$ cat src/rtl/regfile_wb_arbiter.sv
// Register-file write-port arbiter.
// Shares the single RegFile write port between the in-order pipeline
// writeback stage (always wins) and a one-entry hold buffer fed by the
// long-latency MDU. Tracks outstanding MDU destinations in a busy
// scoreboard and stalls decode on hazards against them. Also stalls decode
// when a buffered MDU result has waited too long, so that a bubble reaches WB.
module regfile_wb_arbiter #(
    parameter int STARVE_LIMIT = 4
) (
    input  logic        clk,
    input  logic        rst,
    input  logic        pipe_wen_i,
    input  logic [4:0]  pipe_rd_i,
    input  logic [31:0] pipe_data_i,
    input  logic        mdu_valid_i,
    input  logic [4:0]  mdu_rd_i,
    input  logic [31:0] mdu_data_i,
    output logic        mdu_ready_o,
    input  logic        dec_valid_i,
    input  logic [4:0]  dec_rs1_i,
    input  logic [4:0]  dec_rs2_i,
    input  logic [4:0]  dec_rd_i,
    input  logic        issue_valid_i,
    input  logic [4:0]  issue_rd_i,
    output logic        stall_o,
    output logic        rf_wen_o,
    output logic [4:0]  rf_rd_o,
    output logic [31:0] rf_data_o,
    output logic [31:0] busy_o
);

    localparam int CNT_W = (STARVE_LIMIT < 1) ? 1 : $clog2(STARVE_LIMIT + 1);
    localparam logic [CNT_W-1:0] CNT_MAX   = '1;
    localparam logic [CNT_W-1:0] CNT_LIMIT = CNT_W'(STARVE_LIMIT);

    // Saturating increment for the starvation counter.
    function automatic logic [CNT_W-1:0] sat_inc(input logic [CNT_W-1:0] v);
        return (v == CNT_MAX) ? v : v + CNT_W'(1);
    endfunction

    logic              buf_valid;
    logic [4:0]        buf_rd;
    logic [31:0]       buf_data;
    logic [CNT_W-1:0]  wait_cnt;
    logic [31:0]       busy;
    logic [31:0]       busy_nxt;

    logic pipe_act;
    logic drain;
    logic mdu_xfer;
    logic buf_load;
    logic issue_set;
    logic haz;
    logic starve;

    assign pipe_act    = pipe_wen_i & (pipe_rd_i != 5'd0);
    assign drain       = buf_valid & ~pipe_act;
    // Ready depends only on registered state and reset, never on mdu inputs.
    assign mdu_ready_o = ~buf_valid & ~rst;
    assign mdu_xfer    = mdu_valid_i & mdu_ready_o;
    // Results aimed at x0 are consumed but never occupy the buffer.
    assign buf_load    = mdu_xfer & (mdu_rd_i != 5'd0);

    assign haz     = dec_valid_i & (busy[dec_rs1_i] | busy[dec_rs2_i] | busy[dec_rd_i]);
    assign starve  = buf_valid & (wait_cnt >= CNT_LIMIT);
    assign stall_o = haz | starve;

    // Issues presented while decode is stalled do not really issue.
    assign issue_set = issue_valid_i & ~stall_o & (issue_rd_i != 5'd0);
    assign busy_o    = busy;

    // Write-port mux: pipeline first, then the buffered MDU result.
    always_comb begin
        rf_wen_o  = 1'b0;
        rf_rd_o   = 5'd0;
        rf_data_o = 32'd0;
        if (pipe_act) begin
            rf_wen_o  = 1'b1;
            rf_rd_o   = pipe_rd_i;
            rf_data_o = pipe_data_i;
        end else if (buf_valid) begin
            rf_wen_o  = 1'b1;
            rf_rd_o   = buf_rd;
            rf_data_o = buf_data;
        end
    end

    // Scoreboard update: clear on drain, then set on issue so a same-register set wins.
    always_comb begin
        busy_nxt = busy;
        if (drain) begin
            busy_nxt[buf_rd] = 1'b0;
        end
        if (issue_set) begin
            busy_nxt[issue_rd_i] = 1'b1;
        end
        busy_nxt[0] = 1'b0;
    end

    // Scoreboard register.
    always_ff @(posedge clk) begin
        if (rst) begin
            busy <= 32'd0;
        end else begin
            busy <= busy_nxt;
        end
    end

    // Hold-buffer occupancy; load and drain never coincide since load needs an empty buffer.
    always_ff @(posedge clk) begin
        if (rst) begin
            buf_valid <= 1'b0;
        end else if (drain) begin
            buf_valid <= 1'b0;
        end else if (buf_load) begin
            buf_valid <= 1'b1;
        end
    end

    // Hold-buffer payload; only meaningful while buf_valid is set.
    always_ff @(posedge clk) begin
        if (buf_load) begin
            buf_rd   <= mdu_rd_i;
            buf_data <= mdu_data_i;
        end
    end

    // Counts cycles the buffered result loses the port to the pipeline.
    always_ff @(posedge clk) begin
        if (rst) begin
            wait_cnt <= '0;
        end else if (drain) begin
            wait_cnt <= '0;
        end else if (buf_valid & pipe_act) begin
            wait_cnt <= sat_inc(wait_cnt);
        end
    end

endmodule

$ cat config.mk
export PLATFORM = ihp-sg13g2
export DESIGN_NAME = regfile_wb_arbiter
export DESIGN_NICKNAME = d
export VERILOG_FILES = /design/src/rtl/regfile_wb_arbiter.sv
export SDC_FILE = /design/constraint.sdc
export NUM_CORES = 1
export LEC_CHECK = 0
export BUFFER_PORTS_ARGS = -buffer_cell sg13g2_buf_2
export CAP_MARGIN = 25
export CORE_MARGIN = 20
export CORE_UTILIZATION = 40
export DETAILED_ROUTE_END_ITERATION = 8
export HOLD_SLACK_MARGIN = 0.05
export SETUP_SLACK_MARGIN = 0.05
export SLEW_MARGIN = 0
export SYNTH_ARGS = -nofsm -noshare
export SYNTH_HDL_FRONTEND = slang
export SYNTH_SLANG_ARGS = --single-unit
$ cat constraint.sdc
create_clock -name clk -period 1.7 [get_ports clk]
set_input_delay 0.255 -clock clk [delete_from_list [all_inputs] [get_ports clk]]
set_output_delay 0.255 -clock clk [all_outputs]
set_load 0.005 [all_outputs]
==> results.tsv, run 1 <==
stage	metric	value	unit
worst_setup_path	reg2reg_slack	0.08	ns
drt	drt_drc_violations_left	0	
synth	seq_area_frac_synth	39.2	%
power	peakVddDrop	31000	uV
synth	synth.largest_area_cell	dfrbpq_1	
floorplanning	pin_count	172	
flow_run	drv_cap	0	
drt	wl_per_cell	28.9	um
drt	vias_per_cell	5.82	
sta	post-route-period-util	101	%
min_path	hold_class	input pin to register	
floorplanning	die_area	0.0361	mm2
clock_network	ctsRootBufferMaster	buf_8	
sta	fin_ws	-0.0217	ns
sta	skew	0.00785	ns
status	outcome	finished with violations	
worst_setup_path	worstPathCellList	nand2b_1, and4_1, or3_1, a221oi_1, a221oi_1, buf_2, o21ai_1, buf_2	
clock_network	cts_max_level	4	
drt	wl_metal2	12.0	mm
status	failed_checks	max-fanout violations, negative setup slack	
worst_setup_path	critPathKind	register to primary output	
drt	dr_wl_metal3	11.9	mm
synth	synth.top_cell.area_share	39.2	%
drt	drt-total-wl	24.7	mm
sta	finalHoldViolCount	0	
global_routing	grtUsagemetal4	0.0371	%
synth	ys_ff_latch	72	
placed_design	post_dp_cell_area	0.0110	mm2
drt	drt_iter0_drc	268	
worst_setup_path	crit_path_end_kind	primary output	
min_path	hold_start	rst	
clock_network	clk_pin_slew	0.03	ns
clock_network	insertion_delay	0.30	ns
synth	postSynthAreaPerCell	15.6	um2
worst_setup_path	cp_top_family	compound AO/OA/AOI/OAI gates	
clock_network	cts_buffer_depth	2	
sta	rsz0062_at_grt	true	
global_routing	grt.busiest_layer	Metal2	
global_routing	grt_max_degree	17	
sta	drv_fanout	1	
drt	wl_metal4	758	um
worst_setup_path	startpoint	busy_o[5]	
placed_design	dp_hpwl	19.6	mm
global_routing	grt_pass1_wl	37.1	mm
sta	tightest_slew	0.340	ns
worst_setup_path	path_max_fanout	5	
synth	ys.warnings.count	1	
clock_network	holdBufCountCts	0	
drt	drt_pass1_iterations	4	
sta	max_freq	0.581	GHz
placed_design	place_ws	-0.0492	ns
global_routing	grt_use_metal3	15.6	%
clock_network	cts.sinks	72	
placed_design	gp_congestion	0.626	
floorplanning	start_util	41.9	%
finish	finalNetCount	950	
floorplanning	die_x	190	um
power	power.density	435	mW/mm2
worst_setup_path	endpoint	stall_o	
sta	fin_crit	1.72	ns
drt	vias	4981	
worst_setup_path	r2r_end	busy_o[28]	
synth	syn_inst	576	
global_routing	metal2_usage	21.7	%
global_routing	grt-ovfl-total	0	
placed_design	port-buffer-count	170	
global_routing	antenna_found_initial	0	
finish	antennaDiodeCount	0	
worst_setup_path	cp_num_buf_inv	2	
clock_network	cts_tree	done	
drt	ant_nets	0	
floorplanning	tap_cells	0	
sta	relSlewSlack	86.4	%
floorplanning	core	0.0215	mm2
worst_setup_path	worst_path_max_delay_cell	dfrbpq_2	
finish	area_delta_synth_final	33.5	%
synth	yosysUniqueCellTypes	29	
floorplanning	num_rows	38	
worst_setup_path	slowest_delay	0.21	ns
worst_setup_path	r2r_cells	10	
global_routing	grt_pass1_vias	5168	
sta	setup_viol	1	
floorplanning	die_h	190	um
worst_setup_path	critPathRequiredTime	1.44	ns
synth	synth_area_leaders	dfrbpq_1 39%, o21ai_1 10%, mux4_1 8.9%	
clock_network	cts_buffers	17	
worst_setup_path	startpoint_type	register	
worst_setup_path	arrival	1.47	ns
sta	hold_slack	0.110	ns
worst_setup_path	worstReg2RegStart	busy_o[14]	
sta	drv_slew	0	
power	p_leak	0.666	uW
finish	drive_above_1_share	27.8	%
sta	fin_setup_tns	-0.0217	ns
global_routing	grt_usage	9.19	%
worst_setup_path	crit_cells	8	
synth	synth_area	0.00901	mm2
finish	final_cell_area	0.0120	mm2
## registers in the layout, summed over array words and instances (netlist names)
name       flops
buf_data      32
busy_o        31
buf_rd         5
wait_cnt       3
buf_valid      1
## per-stage QoR
step	power (uW)	std cells	utilization, %
after floorplan	2960	647	-
final	5230	856	55.9
after CTS	5250	852	55.6
after detailed placement	3220	818	51.4
after global routing	5400	856	55.9
after global placement	3190	818	51.4
## power breakdown
part | switching [uW] | internal, uW | total (uW)
sequential | 83.0 | 2500 | 2580
clock | 591 | 1420 | 2010
combinational | 300 | 335 | 635
total | 973 | 4250 | 5230
## repair_timing
action                     4_1_cts  5_1_grt
setup buffers                    9        5
gates cloned                     0        0
gates resized for setup         24       15
pin swaps                        3        6
setup endpoints to repair        1       37
## cell usage after synthesis
cell type,n
o21ai_1,102
dfrbpq_1,72
nor2b_1,49
inv_1,44
nand3_1,42
nor2_1,40
mux2_1,39
buf_1,32
a21o_1,31
mux4_1,21
nand2_1,19
nand2b_1,14
buf_2,13
a21oi_1,9
a22oi_1,7
nand4_1,7
a221oi_1,6
buf_4,6
or2_1,6
and2_1,3
buf_8,3
nor3_1,2
nor4_1,2
or4_1,2
and4_1,1
nand3b_1,1
or3_1,1
tiehi,1
tielo,1
## metal layers
| metal | share of wire [%] | up-vias |
|---|---|---|
| Metal5 | 0.14 | - |
| Metal4 | 3.1 | 5 |
| Metal3 | 48 | 139 |
| Metal2 | 49 | 2276 |
| Metal1 | - | 2561 |
## how the worst min path moves through the flow
| stage | cells past startpoint | to |
|---|---|---|
| 6_report | 2 | buf_valid |
| 3_3_place_gp | 1 | buf_data[19] |
| 4_1_cts | 2 | buf_valid |
| 3_5_place_dp | 1 | buf_data[16] |
| 2_1_floorplan | 1 | buf_data[0] |
| 5_1_grt | 2 | buf_valid |
## layout by cell type (no fill, tap or decap)
cell type and n:
and2_1 3, nand4_1 7, nand2b_1 14, or3_1 1, nor2b_2 1, dfrbpq_1 44, nor3_1 2, inv_1 52
a21o_1 31, mux4_1 21, a21oi_1 9, nand2_1 19, nor2b_1 48, o21ai_1 102, nand3b_1 1, nor4_2 1
buf_1 47, nor4_1 1, buf_16 16, or2_1 6, a22oi_1 7, buf_4 4, buf_8 5, tielo 1
nand3_1 42, dfrbpq_2 28, buf_2 183, a221oi_1 6, and4_1 1, tiehi 72, or4_1 2, nor2_1 40
mux2_1 39
## logic make-up (layout without fill, tap and decap cells)
kind of cell / Yosys count / count (layout) / share of synthesized area [%]
simple gates: 189 / 189 / 18.3
compound gates: 155 / 155 / 17.4
buf+inv: 98 / 307 / 8.30
flops: 72 / 72 / 39.2
mux: 60 / 60 / 16.7
other cells: 2 / 73 / 0.161
## cell type report
| class | instances | area (um2) |
|---|---|---|
| tie | 73 | 530 |
| inverter | 44 | 240 |
| timing repair buffer | 238 | 2150 |
| sequential | 72 | 3580 |
| clock buffer | 17 | 749 |
| multi-input combinational | 404 | 4730 |
| fill | 1236 | 9480 |
| clock inverter | 8 | 43.5 |
Power figures use the tool's default switching activity.
==> run 2: changes to the inputs <==
==> constraint.sdc (replaced) <==
create_clock -name clk -period 2 [get_ports clk]
set_input_delay 0.3 -clock clk [delete_from_list [all_inputs] [get_ports clk]]
set_output_delay 0.3 -clock clk [all_outputs]
set_load 0.005 [all_outputs]
==> run 2 against run 1 <==
  * The flow finishes with violations (max-fanout violations)
  * Clock power decreased by 15%
  * Cell count decreased by 2.1%
  * Design area decreased by 2.4%
  * Via count decreased by 3.1%
  * Die area unchanged
  * Register-to-register slack improved by 0.24 ns
  * Global-route usage decreased by 0.45 points
  * Sequential share of layout area increased by 0.37 points
  * Critical path depth unchanged
  * Total power decreased by 16%
  * Count of clock-buffer cells in the layout unchanged
  * Largest cell class unchanged
==> results.tsv, run 2 (synthesis results as in run 1) <==
stage	metric	value	unit
sta	drv_slew	0	
worst_setup_path	crit_path_end_kind	primary output	
global_routing	antenna_found_initial	0	
worst_setup_path	r2r_cells	10	
finish	area_delta_synth_final	30.4	%
global_routing	grt_max_degree	17	
floorplanning	die_area	0.0361	mm2
floorplanning	die_x	190	um
flow_run	drv_cap	0	
clock_network	insertion_delay	0.29	ns
drt	drt_drc_violations_left	0	
sta	max_freq	0.542	GHz
min_path	whs_endpoint	buf_valid	
drt	drt-total-wl	23.6	mm
finish	seq_area	0.00354	mm2
drt	top_layer	Metal4	
sta	tightest_slew	0.472	ns
drt	wl_metal2	11.3	mm
placed_design	place_ws	0.0147	ns
drt	drt_pass1_iterations	4	
sta	rsz0062_at_grt	false	
clock_network	cts_buffers	17	
worst_setup_path	cp_top_family	compound AO/OA/AOI/OAI gates	
power	power.density	375	mW/mm2
global_routing	grt_usage	8.74	%
drt	drt_iter0_drc	227	
floorplanning	pin_count	172	
sta	fin_crit	1.84	ns
floorplanning	core	0.0215	mm2
sta	skew	0.00325	ns
drt	vias	4826	
global_routing	grt-ovfl-total	0	
sta	relSlewSlack	81.2	%
power	p_leak	0.679	uW
floorplanning	start_util	41.9	%
placed_design	dp_hpwl	19.2	mm
worst_setup_path	worstReg2RegStart	busy_o[9]	
worst_setup_path	path_max_fanout	5	
drt	wl_metal4	908	um
status	outcome	finished with violations	
worst_setup_path	worstPathCellList	mux4_1, nor4_1, or2_1, a221oi_1, a221oi_1, buf_2, o21ai_1, buf_2	
worst_setup_path	cp_num_buf_inv	2	
clock_network	clk_pin_slew	0.03	ns
worst_setup_path	arrival	1.54	ns
sta	setup_viol	0	
finish	drive_above_1_share	23.9	%
min_path	hold_depth	2	
finish	multi_input_area	0.00472	mm2
floorplanning	num_rows	38	
placed_design	gp_congestion	0.626	
placed_design	port-buffer-count	170	
clock_network	cts_tree	done	
finish	regMostFlops	buf_data	
sta	fin_setup_tns	0	ns
worst_setup_path	r2r_end	busy_o[13]	
drt	vias_per_cell	5.76	
worst_setup_path	reg2reg_slack	0.32	ns
finish	layout.cells.most_common	buf_2	
floorplanning	die_h	190	um
clock_network	ctsRootBufferMaster	buf_8	
clock_network	cts_buffer_depth	2	
global_routing	grt_pass1_vias	5016	
drt	ant_nets	0	
power	peakVddDrop	5750	uV
drt	wl_per_cell	28.2	um
sta	drv_fanout	1	
sta	fin_ws	0.156	ns
sta	post-route-period-util	92.2	%
finish	mostFrequentLayoutCells	177 x buf_2, 102 x o21ai_1, 72 x tiehi	
worst_setup_path	startpoint	busy_o[9]	
worst_setup_path	critPathKind	register to primary output	
finish	largest_reg_flops	32	
floorplanning	tap_cells	0	
global_routing	grt_pass1_wl	35.6	mm
worst_setup_path	slowest_delay	0.24	ns
worst_setup_path	startpoint_type	register	
worst_setup_path	worst_path_max_delay_cell	mux4_1	
drt	dr_wl_metal3	11.4	mm
finish	finalNetCount	932	
worst_setup_path	crit_cells	8	
worst_setup_path	critPathRequiredTime	1.70	ns
min_path	hold_start	rst	
clock_network	cts_max_level	4	
power	power.total	4410	uW
finish	antennaDiodeCount	0	
clock_network	cts.sinks	72	
status	failed_checks	max-fanout violations	
min_path	hold_class	input pin to register	
finish	fill_cells	1233	
sta	finalHoldViolCount	0	
[run 2: worst max-delay path by stage]
stage                             to
after floorplan              stall_o
after global placement    busy_o[13]
after detailed placement  busy_o[22]
after CTS                    stall_o
after global routing         stall_o
final                        stall_o
[run 2: layout make-up]
type                    instances  area share [%]
clock buffers                  17            6.38
clock inverters                 8           0.371
inverters                      44            2.04
multi-input cells             404            40.2
flip-flops and latches         72            30.1
tie cells                      73            4.51
repair buffers                220            16.4
[run 2: timing repair]
action                     CTS  global route
hold buffers                 0             0
setup endpoints to repair    1             1
resized for setup            0             5
pin swaps                    1             0
setup buffers                2             0
[run 2: report_power, final]
group | switching [uW] | internal (uW)
combinational | 248 | 271
clock | 495 | 1210
sequential | 67.9 | 2120
total | 810 | 3600
[run 2: through the flow]
stage | cells | hold WS, ns | cell area, um2 | utilization [%]
floorplan | 647 | 0.299 | 9520 | -
global placement | 811 | 0.310 | 10900 | 50.8
detailed placement | 811 | 0.311 | 10900 | 50.8
CTS | 838 | 0.127 | 11700 | 54.5
global route | 838 | 0.133 | 11700 | 54.6
finish | 838 | 0.137 | 11700 | 54.6
[run 2: layer usage]
layer / GRT usage [%] / up-vias
Metal1: - / 2524
Metal2: 20.6 / 2180
Metal3: 14.8 / 122
Metal4: 0.260 / 0
Metal5: 0 / -
==> run 3: changes to the inputs <==
--- a/config.mk
+++ b/config.mk
@@ -11,6 +11,7 @@
 export CORE_UTILIZATION = 40
 export DETAILED_ROUTE_END_ITERATION = 8
 export HOLD_SLACK_MARGIN = 0.05
+export PLACE_DENSITY = 0.61
 export SETUP_SLACK_MARGIN = 0.05
 export SLEW_MARGIN = 0
 export SYNTH_ARGS = -nofsm -noshare
==> run 3 against run 2 <==
  * The run still ends with max-fanout violations unresolved
  * Core utilization is 0.076 points lower
  * Sequential share of layout area hardly changed
  * Design area is 0.14% lower
  * Critical path depth is 1 lower
  * Total power hardly changed
  * Critical endpoint unchanged
==> results.tsv, run 3 (synthesis results as in run 1) <==
stage	metric	value	unit
global_routing	grt-ovfl-total	0	
floorplanning	start_util	41.9	%
drt	drt_drc_violations_left	0	
floorplanning	tap_cells	0	
floorplanning	die_x	190	um
drt	wl_metal4	1.05	mm
sta	rsz0062_at_grt	false	
sta	finalHoldViolCount	0	
placed_design	port-buffer-count	170	
worst_setup_path	worstPathCellList	mux4_1, nand2b_1, mux4_1, a221oi_1, buf_4, o21ai_1, buf_2	
clock_network	cts_resized	0	
worst_setup_path	arrival	1.51	ns
worst_setup_path	worst_path_max_delay_cell	dfrbpq_1	
worst_setup_path	critPathKind	register to primary output	
finish	layout.cells.most_common	buf_2	
finish	drive_above_1_share	23.4	%
finish	area_delta_synth_final	30.2	%
drt	drt_iter0_drc	239	
worst_setup_path	path_max_fanout	7	
drt	vias_per_cell	5.88	
sta	fin_ws	0.189	ns
clock_network	cts_setup_buffers	0	
global_routing	grt_usage	8.86	%
drt	drt_pass1_iterations	5	
clock_network	ctsRootBufferMaster	buf_8	
worst_setup_path	critPathRequiredTime	1.70	ns
clock_network	cts_tree	done	
drt	dr_wl_metal3	11.3	mm
global_routing	grtUsagemetal4	0.136	%
sta	fin_setup_tns	0	ns
clock_network	cts_buffers	17	
status	failed_checks	max-fanout violations	
sta	tightest_slew	0.403	ns
drt	ant_nets	0	
worst_setup_path	startpoint_type	register	
power	power.density	376	mW/mm2
floorplanning	die_area	0.0361	mm2
clock_network	cts_max_level	4	
sta	drv_fanout	1	
global_routing	antenna_found_initial	0	
drt	wl_metal2	11.8	mm
sta	relSlewSlack	83.9	%
clock_network	cts_buffer_depth	2	
sta	fin_crit	1.81	ns
sta	skew	0.00383	ns
power	peakVddDrop	4510	uV
floorplanning	core	0.0215	mm2
finish	largest_reg_flops	32	
sta	post-route-period-util	90.5	%
power	p_leak	0.675	uW
worst_setup_path	slowest_delay	0.23	ns
sta	drv_slew	0	
placed_design	gp_congestion	0.634	
finish	regMostFlops	buf_data	
placed_design	dp_hpwl	19.6	mm
global_routing	grt.busiest_layer	Metal2	
placed_design	place_ws	0.145	ns
drt	vias	4908	
worst_setup_path	cp_common_cell	mux4_1	
finish	final_cells	835	
flow_run	drv_cap	0	
sta	max_freq	0.552	GHz
placed_design	placedCellCount	810	
finish	antennaDiodeCount	0	
global_routing	grt_max_degree	17	
global_routing	grt_pass1_vias	5063	
clock_network	clk_pin_slew	0.03	ns
finish	finalNetCount	929	
finish	mostFrequentLayoutCells	176 x buf_2, 102 x o21ai_1, 72 x dfrbpq_1, 72 x tiehi, 52 x inv_1	
drt	wl_per_cell	28.9	um
sta	setup_viol	0	
clock_network	cts.sinks	72	
status	outcome	finished with violations	
global_routing	grt_pass1_wl	35.8	mm
clock_network	insertion_delay	0.29	ns
global_routing	metal2_usage	21.5	%
drt	drt-total-wl	24.1	mm
worst_setup_path	crit_path_end_kind	primary output	
min_path	hold_class	input pin to register	
global_routing	grt_use_metal3	14.6	%
floorplanning	num_rows	38	
clock_network	holdBufCountCts	0	
floorplanning	die_h	190	um
finish	fill_cells	1247	
floorplanning	pin_count	172	
[run 3: critical path: cells and delay by family, from the launching register on]
family	cells	cell delay, ns
mux	2	0.41
compound gates	2	0.22
flops	1	0.23
buf+inv	2	0.25
simple gates	1	0.10
[run 3: through the flow]
stage               power [uW]  hold WS, ns  area (um2)  utilization, %
finish                    4410        0.175       11700            54.5
global route              4560        0.165       11700            54.5
CTS                       4440        0.166       11700            54.5
detailed placement        2720        0.311       10900            50.8
global placement          2700        0.309       10900            50.8
floorplan                 2520        0.299        9520               -
[run 3: per-layer routing]
metal | vias up | share of wire (%)
Metal5 | - | 0.017
Metal4 | 2 | 4.3
Metal3 | 163 | 47
Metal2 | 2223 | 49
Metal1 | 2520 | -
[run 3: final timing paths]
check / slack (ns) / depth (start not counted) / to / start
worst max-delay path: 0.19 / 7 / stall_o / busy_o[11]
worst min-delay path: 0.17 / 2 / wait_cnt[0] / rst
worst min register to register: 0.32 / 1 / buf_data[30] / buf_data[30]
worst max register to register: 0.41 / 8 / busy_o[10] / busy_o[11]
[run 3: layout make-up]
type	instances	area (um2)	share of cell area, %
inverter	44	240	2.04
timing repair buffer	217	1920	16.4
sequential	72	3530	30.1
tie	73	530	4.52
multi-input combinational	404	4720	40.2
clock buffer	17	749	6.39
clock inverter	8	43.5	0.371
[run 3: power breakdown]
| part | internal (uW) | total, uW | switching (uW) |
|---|---|---|---|
| Combinational | 269 | 519 | 250 |
| Sequential | 2120 | 2190 | 68.8 |
| Clock | 1210 | 1700 | 496 |
| Total | 3590 | 4410 | 815 |
